--- config.mk ---
export PLATFORM = asap7
export DESIGN_NAME = mac_result_drain
export DESIGN_NICKNAME = d
export VERILOG_FILES = /design/src/rtl/mac_result_drain.sv
export SDC_FILE = /design/constraint.sdc
export NUM_CORES = 1
export LEC_CHECK = 0
export ABC_AREA = 1
export BUFFER_PORTS_ARGS = -buffer_cell BUFx4_ASAP7_75t_R
export CORE_MARGIN = 0.5
export CORE_UTILIZATION = 62
export CORNER = WC
export DETAILED_ROUTE_END_ITERATION = 12
export PLACE_DENSITY_LB_ADDON = 0.15
export SLEW_MARGIN = 40
export SYNTH_ARGS = -nofsm -noshare
export SYNTH_HDL_FRONTEND = slang
export SYNTH_SLANG_ARGS = --single-unit
--- constraint.sdc ---
# times in ps, capacitances in fF
create_clock -name clk -period 1930 [get_ports clk]
set_input_delay 482.5 -clock clk [delete_from_list [all_inputs] [get_ports clk]]
set_output_delay 482.5 -clock clk [all_outputs]
set_load 2 [all_outputs]
--- src/rtl/mac_result_drain.sv ---
// Snapshots all MAC lane results on a capture pulse and streams them out one word per beat.
// Optional running checksum of each drained snapshot when MAC_DRAIN_CHECKSUM_EN is defined.
module mac_result_drain #(
  parameter int unsigned LANES = 8,
  parameter int unsigned DW    = 16,
  parameter int unsigned IDX_W = 3
) (
  input  logic                  clk,
  input  logic                  rst,
  input  logic [LANES*DW-1:0]   mac_out_flat,
  input  logic                  capture,
  output logic                  busy,
  output logic                  out_valid,
  input  logic                  out_ready,
  output logic [DW-1:0]         out_data,
  output logic [IDX_W-1:0]      out_idx,
  output logic                  out_last,
  output logic                  overrun,
  input  logic                  overrun_clr
`ifdef MAC_DRAIN_CHECKSUM_EN
  ,
  output logic [DW-1:0]         csum_out,
  output logic                  csum_valid
`endif
);

  localparam logic [IDX_W-1:0] LAST_IDX = IDX_W'(LANES - 1);

  typedef enum logic {IDLE, STREAM} state_e;

  state_e state_q, state_d;

  logic [DW-1:0]    snap_q [LANES];
  logic [DW-1:0]    out_data_q, out_data_d;
  logic [IDX_W-1:0] out_idx_q, out_idx_d;
  logic             out_last_q, out_last_d;
  logic             out_valid_q, out_valid_d;
  logic             busy_q, busy_d;
  logic             overrun_q, overrun_d;

  logic             hs, last_hs, load, drop;
  logic [IDX_W-1:0] nxt_idx;

  assign hs      = out_valid_q && out_ready;
  assign last_hs = hs && out_last_q;
  assign load    = capture && ((state_q == IDLE) || last_hs);
  assign drop    = capture && (state_q == STREAM) && !last_hs;
  assign nxt_idx = out_idx_q + IDX_W'(1);

  // State register
  always_ff @(posedge clk or posedge rst) begin
    if (rst) state_q <= IDLE;
    else     state_q <= state_d;
  end

  // Next-state logic
  always_comb begin
    state_d = state_q;
    case (state_q)
      IDLE:    if (capture) state_d = STREAM;
      STREAM:  if (last_hs && !capture) state_d = IDLE;
      default: state_d = IDLE;
    endcase
  end

  // Output next values; a stalled beat simply keeps the held values
  always_comb begin
    out_valid_d = (state_d == STREAM);
    busy_d      = (state_d == STREAM);
    out_idx_d   = out_idx_q;
    out_data_d  = out_data_q;
    out_last_d  = out_last_q;
    if (load) begin
      out_idx_d  = '0;
      out_data_d = mac_out_flat[DW-1:0];
      out_last_d = (LANES == 1);
    end else if (last_hs) begin
      out_idx_d  = '0;
      out_data_d = '0;
      out_last_d = 1'b0;
    end else if (hs) begin
      out_idx_d  = nxt_idx;
      out_data_d = snap_q[nxt_idx];
      out_last_d = (nxt_idx == LAST_IDX);
    end
    overrun_d = overrun_q;
    if (drop)             overrun_d = 1'b1;
    else if (overrun_clr) overrun_d = 1'b0;
  end

  always_ff @(posedge clk or posedge rst) begin
    if (rst) begin
      out_valid_q <= 1'b0;
      busy_q      <= 1'b0;
      out_idx_q   <= '0;
      out_data_q  <= '0;
      out_last_q  <= 1'b0;
      overrun_q   <= 1'b0;
    end else begin
      out_valid_q <= out_valid_d;
      busy_q      <= busy_d;
      out_idx_q   <= out_idx_d;
      out_data_q  <= out_data_d;
      out_last_q  <= out_last_d;
      overrun_q   <= overrun_d;
    end
  end

  // Snapshot buffer
  always_ff @(posedge clk or posedge rst) begin
    if (rst) begin
      for (int k = 0; k < int'(LANES); k++) snap_q[k] <= '0;
    end else if (load) begin
      for (int k = 0; k < int'(LANES); k++) snap_q[k] <= mac_out_flat[k*DW +: DW];
    end
  end

  assign out_valid = out_valid_q;
  assign busy      = busy_q;
  assign out_idx   = out_idx_q;
  assign out_data  = out_data_q;
  assign out_last  = out_last_q;
  assign overrun   = overrun_q;

`ifdef MAC_DRAIN_CHECKSUM_EN
  logic [DW-1:0] sum_q, csum_q;
  logic          csum_valid_q;

  // Running sum of accepted words; total published the cycle after the last beat
  always_ff @(posedge clk or posedge rst) begin
    if (rst) begin
      sum_q        <= '0;
      csum_q       <= '0;
      csum_valid_q <= 1'b0;
    end else begin
      csum_valid_q <= last_hs;
      if (last_hs) begin
        csum_q <= sum_q + out_data_q;
        sum_q  <= '0;
      end else if (load) begin
        sum_q <= '0;
      end else if (hs) begin
        sum_q <= sum_q + out_data_q;
      end
    end
  end

  assign csum_out   = csum_q;
  assign csum_valid = csum_valid_q;
`endif

endmodule
Word level (Yosys, flattened, before mapping)
Cells that the tools add are included.
{ "word_totals": {"in_bits": 133, "output_inout_bits": 23, "reg_bits": 150, "elab_cells": 46} }
{ "op_classes": {"eq_ne": 1, "muxes": 17, "addsub": 1, "n_bitwise": 2, "n_reduce_logical": 11, "magnitude_cmp": 1} }
{ "ops": {"columns": ["cell", "count"], "rows": [
  ["$mux W16", 5],
  ["$bmux W16 S3", 1],
  ["$mux W3", 3],
  ["$mux W1", 7],
  ["$logic_and A1 B1 Y1", 6],
  ["$ge A4 B4 Y1 const B", 1],
  ["$not A3 Y4", 1],
  ["$add A3 B1 Y3 const B", 1],
  ["$eq A3 B3 Y1 const B", 1],
  ["$reduce_bool A3 Y1", 1],
  ["$logic_not A1 Y1", 2],
  ["$pmux W1 S2", 1],
  ["$reduce_bool A2 Y1", 1],
  ["$logic_or A1 B1 Y1", 1],
  ["$not A1 Y1", 1]
]} }

Logic depth before layout (Yosys ltp)
Gate-level depths: netlist of the first run.
{ "depth": {"word_depth": 8, "depth_mapped": 9} }

Least setup slack after synthesis of the first run
OpenSTA, ideal clock, no wires.
{ "synth_timing": {"kind": "input to register", "from": "in out_ready", "to": "reg out_data_q[1] (netlist: out_data[1])", "setup_ps": 36.3, "arrival_ps": 707.7, "slack_ps": 1186.0, "cell_stages": 8, "n_path_buf": 2, "cell_sequence": "INVx1 > NOR2x1 > AO21x1 > BUFx2 > BUFx5 > AOI21x1 > NAND2x1 > AOI21x1"} }
{ "synth_via": {"elab_chain_len": 5} }
{ "synth_rtl": {"columns": ["element", "line", "text"], "rows": [
  ["start, declared", "14", "input logic out_ready,"],
  ["$logic_and A1 B1 Y1 *", "44", "assign hs = out_valid_q && out_ready;"],
  ["$logic_and A1 B1 Y1", "45", "assign last_hs = hs && out_last_q;"],
  ["$logic_or A1 B1 Y1", "46", "assign load = capture && ((state_q == IDLE) || last_hs);"],
  ["$logic_and A1 B1 Y1", "46", null],
  ["$reduce_bool A3 Y1 (no line) / $mux W16 (equally long branches)", null, null],
  ["end signal, assigned", "103", "out_data_q <= out_data_d;"],
  ["end, declared", "34", "logic [DW-1:0] out_data_q, out_data_d;"]
]} }
Every way passes the cells marked *; elsewhere a longest branch is shown, timed or not.
A chain may end at the register's enable or synchronous reset.

Worst setup path in the final report of the first run
{ "layout_timing": {"from": "reg out_idx_q[1] (netlist: out_idx[1])", "to": "out out_idx[1]"} }
{ "layout_lines": {"columns": ["element", "line", "text"], "rows": [
  ["start, declared", "35", "logic [IDX_W-1:0] out_idx_q, out_idx_d;"],
  ["start signal, assigned", "102", "out_idx_q <= out_idx_d;"],
  ["end, declared", "16", "output logic [IDX_W-1:0] out_idx,"]
]} }
No word-level cell between the ends.

==> results.cfg, run 1 <==
[global_route]
grt_max_degree = 51
grt-ovfl-total = 0
grtUsageTotal_pct = 14.2
grt_pass1_vias = 7714
grt_first_pass_wirelength_um = 3830

[clocking]
clockBufferDepth = 2
cts_buffers = 17
path_clk_slew_ps = 24
cts_tree = built
numClockSinks = 150
postCtsSetupBuffers = 0
post_cts_resized = 0
hold_buffers = 0
cts-root-buf = BUFx4
clock_latency_ps = 124
htreeDepth = 4

[layout]
nFillCells = 893
design_area_um2 = 146
layout_common_cells = BUFx4 (156), DFFASRHQNx1 (150), TIEHIx1 (150)
drive_gt1_share_pct = 28.9
insertedDiodeCount = 0
final_cells = 1203
syn2layout_area_growth_pct = 25.2
multiInputGateArea_um2 = 51.8
final_common_cell = BUFx4
seq_area_um2 = 56.9
nets = 1224

[timing]
timing.final.crit_period_ps = 903
fin_skew_ps = 8.72
drv_slew = 0
finalCritPeriodShare_pct = 46.8
worst_pin_slew_ps = 185
setup-tns-final_ps = 0
finalHoldViolCount = 0
slew_headroom_pct = 42.3
rsz0062_at_grt = false
maxClockFrequency_ghz = 1.11
setup_violations = 0

[floorplanning]
placeableCoreArea_um2 = 184
dieArea_um2 = 217
die_w_um = 14.7
fp-row-count = 50
die_y_um = 14.7
pin_count = 156
initial_core_util_pct = 63.4

[detailed_routing]
drt_iter0_markers = 192
wl_per_cell_um = 2.01
routed_wl_um = 2420
vias = 8388
final_antenna_net_count = 0
firstDrtPassIters = 4
drcViolationCount = 0
routed_via_density = 6.97

[place]
port_buffers = 155
hpwl_um = 1800
numPlacedInstances = 1172
dpl_cell_area_um2 = 141
globalplace.congestion = 0.580

[critical_path]
slowest_delay_ps = 149
arrival_ps = 421
r2r_slack_ps = 1306
crit_fanout = 10
rr_endpoint = snap_q[74]
cp_cell_sequence = INVx2 -> BUFx4
r2r-start = busy
r2r_cells = 7
startpoint = out_idx[1]
endpoint_kind = output port
critical_path_required_ps = 1448
crit_slowest_cell = DFFASRHQNx1
worstSetupPathType = reg -> out
setup.worst_path.end = out_idx[1]
critPathLaunchType = flip-flop

[yosys]
synth_adder_area_share_pct = 0
syn_area_per_cell_um2 = 0.145
ys_ff_latch = 150
synth_cell_types = 25
synth_compound_area_share_pct = 21.9
yosysWarnings = 1
synth_xor_xnor_area_share_pct = 0
synth_comb_area_leader = simple AND/OR/NAND/NOR gates
netlist_area_um2 = 117
yosys.area_share.simple_pct = 22.4
synth-seq-area-share_pct = 48.7
synth_cells = 805

[power_and_ir_drop]
p_leak_nw = 1400
p_per_area_nw_per_um2 = 2810
ir_worst_vdd_mv = 1.21

[worst_hold_path]
min_path_type = reg -> reg

[outcome]
status = complete, no violations

[run]
drv_cap = 0
cell type report:
class	count	share of cell area, %
well taps	100	1.99
clock inverters	10	0.608
flip-flops and latches	150	38.9
repair buffers	179	13.6
clock buffers	21	2.66
multi-input cells	518	35.4
tie cells	150	4.49
inverters	75	2.35
cells in the mapped netlist:
cell type / instances / area [µm²]
INVx1: 71 / 3.11
BUFx4f: 1 / 0.117
AO21x1: 50 / 4.37
OAI21x1: 31 / 3.62
NAND3x1: 16 / 2.57
BUFx2: 46 / 3.35
TIEHIx1: 1 / 0.0437
NAND2x1: 131 / 11.5
AND3x1: 48 / 4.20
OAI22x1: 4 / 0.583
BUFx6f: 1 / 0.146
AOI22x1: 29 / 4.23
AND4x1: 1 / 0.102
NOR2x1: 68 / 5.95
AND2x2: 17 / 1.49
NAND2x2: 1 / 0.146
INVx4: 1 / 0.0875
BUFx5: 1 / 0.117
OA21x2: 82 / 8.37
NOR2x2: 2 / 0.292
INVx2: 3 / 0.175
BUFx3: 12 / 1.05
DFFASRHQNx1: 150 / 56.9
AO32x1: 3 / 0.350
AOI21x1: 35 / 4.08
power breakdown:
part | internal (mW) | total (mW) | switching, mW
logic | 0.0928 | 0.205 | 0.111
clock network | 0.0345 | 0.0630 | 0.0285
registers | 0.120 | 0.143 | 0.0227
total | 0.247 | 0.411 | 0.162
per-layer routing:
metal	wire, µm	GRT usage [%]	vias up
M6	0	0	0
M5	70	3.39	0
M1	-	-	3049
M3	1190	27.7	752
M7	0	0	-
M2	828	35.9	4481
M4	330	3.32	106
worst max-delay path, delay by kind of cell (launching register included):
| kind | cells | cell delay, ps |
|---|---|---|
| DFF | 1 | 149 |
| buffers and inverters | 2 | 145 |
sequential cells by signal, summed over array words and instances (netlist names):
name      cells
busy          1
out_data     16
out_idx       3
out_last      1
overrun       1
snap_q      128
how the worst min path moves through the flow:
stage / from / to / slack (ps) / cells past startpoint
2_1_floorplan: overrun / overrun / 79 / 1
3_3_place_gp: overrun / overrun / 83 / 1
3_5_place_dp: overrun / overrun / 85 / 1
4_1_cts: overrun / overrun / 85 / 1
5_1_grt: overrun / overrun / 89 / 1
6_report: overrun / overrun / 85 / 1
cell families after synthesis:
kind of cell | count (synthesis)
buffers and inverters | 136
AO/OA/AOI/OAI | 234
other | 1
flip-flops | 150
AND/OR/NAND/NOR | 284
stage by stage:
step / setup WS [ps] / hold slack [ps] / power (mW) / util (%)
final: 1027 / 84.6 / 0.411 / 79.3
after global placement: 861 / 82.6 / 0.341 / 75.1
after CTS: 1026 / 84.8 / 0.410 / 79.3
after floorplan: 730 / 78.8 / 0.311 / -
after detailed placement: 929 / 84.9 / 0.347 / 76.7
after global routing: 1011 / 89.4 / 0.424 / 79.3
Power figures use the tool's default switching activity.
==> run 2, diff against run 1 <==
CORE_UTILIZATION = 52   (was 62)
clock period = 730 ps   (was 1930 ps; I/O delays follow)
==> run 2 against run 1 <==
  * Sequential share of layout area down 0.69 points
  * Clock-buffer cell count fell by 4
  * Core utilization decreased by 12 points
  * Register-to-register slack lost 1100 ps
  * Critical path type unchanged
  * Cell count rose by 1.7%
  * Combinational power grew to 2.7 times the previous value
  * Wire length increased by 0.37%
  * Sequential cell count stayed put
  * Via count is 1.5% lower
==> results.cfg, run 2 (synthesis gave the netlist of run 1 again) <==
[floorplanning]
placeableCoreArea_um2 = 221
fp-row-count = 55
pin_count = 156
initial_core_util_pct = 52.8
die_y_um = 16.0
dieArea_um2 = 256
die_w_um = 16.0

[critical_path]
critPathLaunchType = flip-flop
crit_fanout = 12
endpoint_kind = output port
arrival_ps = 418
worstSetupPathType = reg -> out
critical_path_required_ps = 548

[power_and_ir_drop]
internal_power_uw = 659
p_switching_uw = 439
p_leak_nw = 1430
pwr-share-clk_pct = 15.9
p_per_area_nw_per_um2 = 7380
swShare_pct = 39.9
ir_worst_vdd_mv = 2.56
p_seq_share_pct = 34.2
combinationalPowerShare_pct = 49.9

[detailed_routing]
drt_iter0_markers = 167
firstDrtPassIters = 4
routed_via_density = 6.76
routed_wl_um = 2430
drcViolationCount = 0
wl_per_cell_um = 1.98
vias = 8264
final_antenna_net_count = 0

[clocking]
post_cts_resized = 0
numClockSinks = 150
cts_buffers = 17
clock_latency_ps = 127
postCtsSetupBuffers = 0
clockBufferDepth = 2
htreeDepth = 4
cts_tree = built
cts-root-buf = BUFx4
hold_buffers = 0
path_clk_slew_ps = 28

[worst_hold_path]
min_path_type = in -> async

[layout]
fin_util_pct = 67.3
seq_area_um2 = 56.9
insertedDiodeCount = 0
final_common_cell = BUFx4
multiInputGateArea_um2 = 51.8
largest_register = snap_q
nFillCells = 1221
layout_common_cells = BUFx4 (157), DFFASRHQNx1 (150), TIEHIx1 (150)
drive_gt1_share_pct = 29.6
syn2layout_area_growth_pct = 27.4
largest_reg_flops = 128
nets = 1233

[timing]
rsz0062_at_grt = false
finalCritPeriodShare_pct = 82.3
setup_violations = 0
worst_pin_slew_ps = 178
hold_ws_ps = 70.2
setup-tns-final_ps = 0
timing.final.crit_period_ps = 601
maxClockFrequency_ghz = 1.66
finalHoldViolCount = 0
drv_slew = 0
slew_headroom_pct = 44.4
fin_skew_ps = 10.6

[place]
port_buffers = 155
globalplace.congestion = 0.554
hpwl_um = 1770

[outcome]
status = complete, no violations

[global_route]
grt-ovfl-total = 0
grt_first_pass_wirelength_um = 3830
grtUsageTotal_pct = 11.7
grt_max_degree = 91
grt_pass1_vias = 7604

[run]
drv_cap = 0
==> run 2: changes by cell type in the layout (fill, tap and decap cells not counted), sizes merged <==
| cell | delta |
|---|---|
| BUF | +5 |
| CKINVDC | +5 |
==> run 2: path summary, 6_finish.rpt <==
kind	startpoint	endpoint	slack (ps)	depth (start not counted)
worst min register to register	overrun	overrun	81	1
worst min-delay path	rst	snap_q[50]	70	2
max in group asynchronous	rst	snap_q[108]	428	5
worst max register to register	out_idx[0]	out_data[6]	185	8
min in group clk	overrun_clr	overrun	72	2
worst max-delay path	out_idx[1]	out_idx[1]	129	3
==> run 2: power by group through the flow <==
stage | Sequential (mW) | Combinational [mW] | Clock (mW)
floorplan | 0.370 | 0.451 | 0
global placement | 0.381 | 0.521 | 0
detailed placement | 0.382 | 0.526 | 0
CTS | 0.378 | 0.528 | 0.176
global route | 0.381 | 0.575 | 0.183
finish | 0.376 | 0.549 | 0.175
==> run 2: area by class of cell <==
cell class	count	area share (%)
sequential	150	38.2
multi-input combinational	518	34.8
timing repair buffer	188	14.0
tie	150	4.41
inverter	75	2.34
clock buffer	17	2.26
tap	110	2.15
clock inverter	15	1.83
==> run 2: worst max-delay path: stages, from the launching register on <==
cell and delay [ps]:
DFFASRHQNx1 147, INVx2 30, BUFx3 58, BUFx4 55
==> run 2: metrics by stage <==
stage	std cells	instance area, µm²	setup slack [ps]	total power, mW
floorplan	954	123	203	0.821
global placement	1175	139	172	0.902
detailed placement	1179	140	183	0.908
CTS	1211	146	51.1	1.08
global route	1223	149	116	1.14
finish	1223	149	129	1.10
==> run 2: routing by layer <==
layer | vias to the layer above | part of all wire [%] | wire length (µm) | GRT usage, %
M6 | 0 | 0 | 0 | 0
M2 | 4520 | 40 | 965 | 31.0
M5 | 0 | 2.3 | 55 | 2.67
M3 | 583 | 47 | 1130 | 21.3
M4 | 93 | 11 | 272 | 3.09
M7 | - | 0 | 0 | 0
M1 | 3068 | - | - | -
==> run 3, diff against run 2 <==
CORE_UTILIZATION = 57   (was 52)
clock period = 590 ps   (was 730 ps; I/O delays follow)
==> run 3 against run 2 <==
  * Core utilization up 5.7 points
  * Wire length increased by 0.54%
  * Clock skew decreased by 0.26 ps
  * Worst hold slack got worse by 32 ps
  * Cell count shrank 0.82%
  * First-iteration DRC count is 46% higher
  * Design area decreased by 1.9%
  * Clock power up 24%
  * Critical path type unchanged
  * Highest routed layer unchanged
==> results.cfg, run 3 (synthesis gave the netlist of run 1 again) <==
[power_and_ir_drop]
p_per_area_nw_per_um2 = 9220
ir_worst_vdd_mv = 4.15
p_leak_nw = 1390

[clocking]
cts_tree = built
cts_buffers = 17
numClockSinks = 150
clock_latency_ps = 126
cts-root-buf = BUFx4
clockBufferDepth = 2
htreeDepth = 4
path_clk_slew_ps = 25

[detailed_routing]
routed_wl_um = 2440
top_layer = M5
final_antenna_net_count = 0
firstDrtPassIters = 4
drcViolationCount = 0
drt_iter0_markers = 244
vias = 8374
routed_via_density = 6.90
route.m3.wl_um = 1190
wl_m4_um = 306
m2_length_um = 876
wl_per_cell_um = 2.01

[timing]
drv_slew = 0
finalHoldViolCount = 0
setup_violations = 0
setup-tns-final_ps = 0
finalCritPeriodShare_pct = 95.1
timing.final.crit_period_ps = 561
slew_headroom_pct = 46.3
maxClockFrequency_ghz = 1.78
worst_pin_slew_ps = 172
rsz0062_at_grt = false
hold_ws_ps = 38.7
fin_skew_ps = 10.3

[place]
hpwl_um = 1800
port_buffers = 155
globalplace.congestion = 0.579
dpl_cell_area_um2 = 140

[layout]
largest_register = snap_q
nFillCells = 1021
design_area_um2 = 146
insertedDiodeCount = 0
syn2layout_area_growth_pct = 25.0
largest_reg_flops = 128
multiInputGateArea_um2 = 51.8
fin_util_pct = 73.0
layout_common_cells = BUFx4 (157), DFFASRHQNx1 (150), TIEHIx1 (150)
seq_area_um2 = 56.9
drive_gt1_share_pct = 29.3
final_common_cell = BUFx4
nets = 1229

[critical_path]
r2r_slack_ps = 98
critical_path_required_ps = 443
startpoint = out_idx[0]
crit_fanout = 10
critPathLaunchType = flip-flop
worstSetupPathType = reg -> out
r2r-start = out_idx[1]
r2r_cells = 7
rr_endpoint = out_data[7]
arrival_ps = 414
endpoint_kind = output port

[global_route]
grtUsageTotal_pct = 13.2
grt-ovfl-total = 0
grt_pass1_vias = 7677
grt_max_degree = 76
grt_first_pass_wirelength_um = 3850

[run]
drv_cap = 0

[worst_hold_path]
hold_end = overrun
min_path_cells = 2
min-delay-start = overrun_clr
min_path_type = in -> reg

[floorplanning]
die_y_um = 15.3
placeableCoreArea_um2 = 200
fp-row-count = 52
initial_core_util_pct = 58.4
pin_count = 156
die_w_um = 15.3
dieArea_um2 = 235

[outcome]
status = complete, no violations
run 3: changes by cell type in the layout (fill, tap and decap cells not counted), sizes merged:
cell,change
BUF,+3
CKINVDC,-5
INV,-2
run 3: area by class of cell:
class                           instances  share of cell area [%]
Sequential cell                       150                    38.9
Multi-Input combinational cell        518                    35.5
Timing Repair Buffer                  184                    13.1
Tie cell                              150                    4.49
Clock buffer                           24                    2.99
Inverter                               75                    2.37
Tap cell                              104                    2.08
Clock inverter                          8                   0.519
run 3: worst max path at each step:
stage | endpoint | slack, ps | cells past startpoint
after floorplan | busy | 98 | 1
after global placement | out_data[5] | 95 | 6
after detailed placement | out_data[15] | 106 | 8
after CTS | out_idx[0] | 29 | 2
after global routing | out_idx[0] | 13 | 2
final | out_idx[0] | 29 | 2
run 3: metrics by stage:
stage | setup WS (ps) | power, mW | std cells
2_1_floorplan | 98.1 | 1.02 | 954
5_1_grt | 13.4 | 1.39 | 1213
3_5_place_dp | 106 | 1.13 | 1176
3_3_place_gp | 94.8 | 1.12 | 1176
4_1_cts | 29.1 | 1.34 | 1209
6_report | 28.9 | 1.35 | 1213
run 3: per-layer routing:
metal | GRT usage, % | vias to the layer above
M7 | 0 | -
M6 | 0 | 0
M5 | 3.11 | 0
M4 | 3.43 | 109
M3 | 25.1 | 685
M2 | 34.0 | 4520
M1 | - | 3060
run 3: report_power, final:
group          leakage, nW  switching (mW)  internal (mW)  total, mW
registers              386          0.0736          0.393      0.467
clock network          101          0.0924          0.124      0.217
logic                  899           0.361          0.301      0.664
run 3: worst max-delay path, stage by stage (launching register included):
cell	delay [ps]
DFFASRHQNx1	146
INVx2	77
BUFx4	65
run 3: timing repair:
action	4_1_cts	5_1_grt
gates resized for setup	0	0
setup buffers	1	0
hold buffers	0	0
endpoints found under the setup margin	1	0
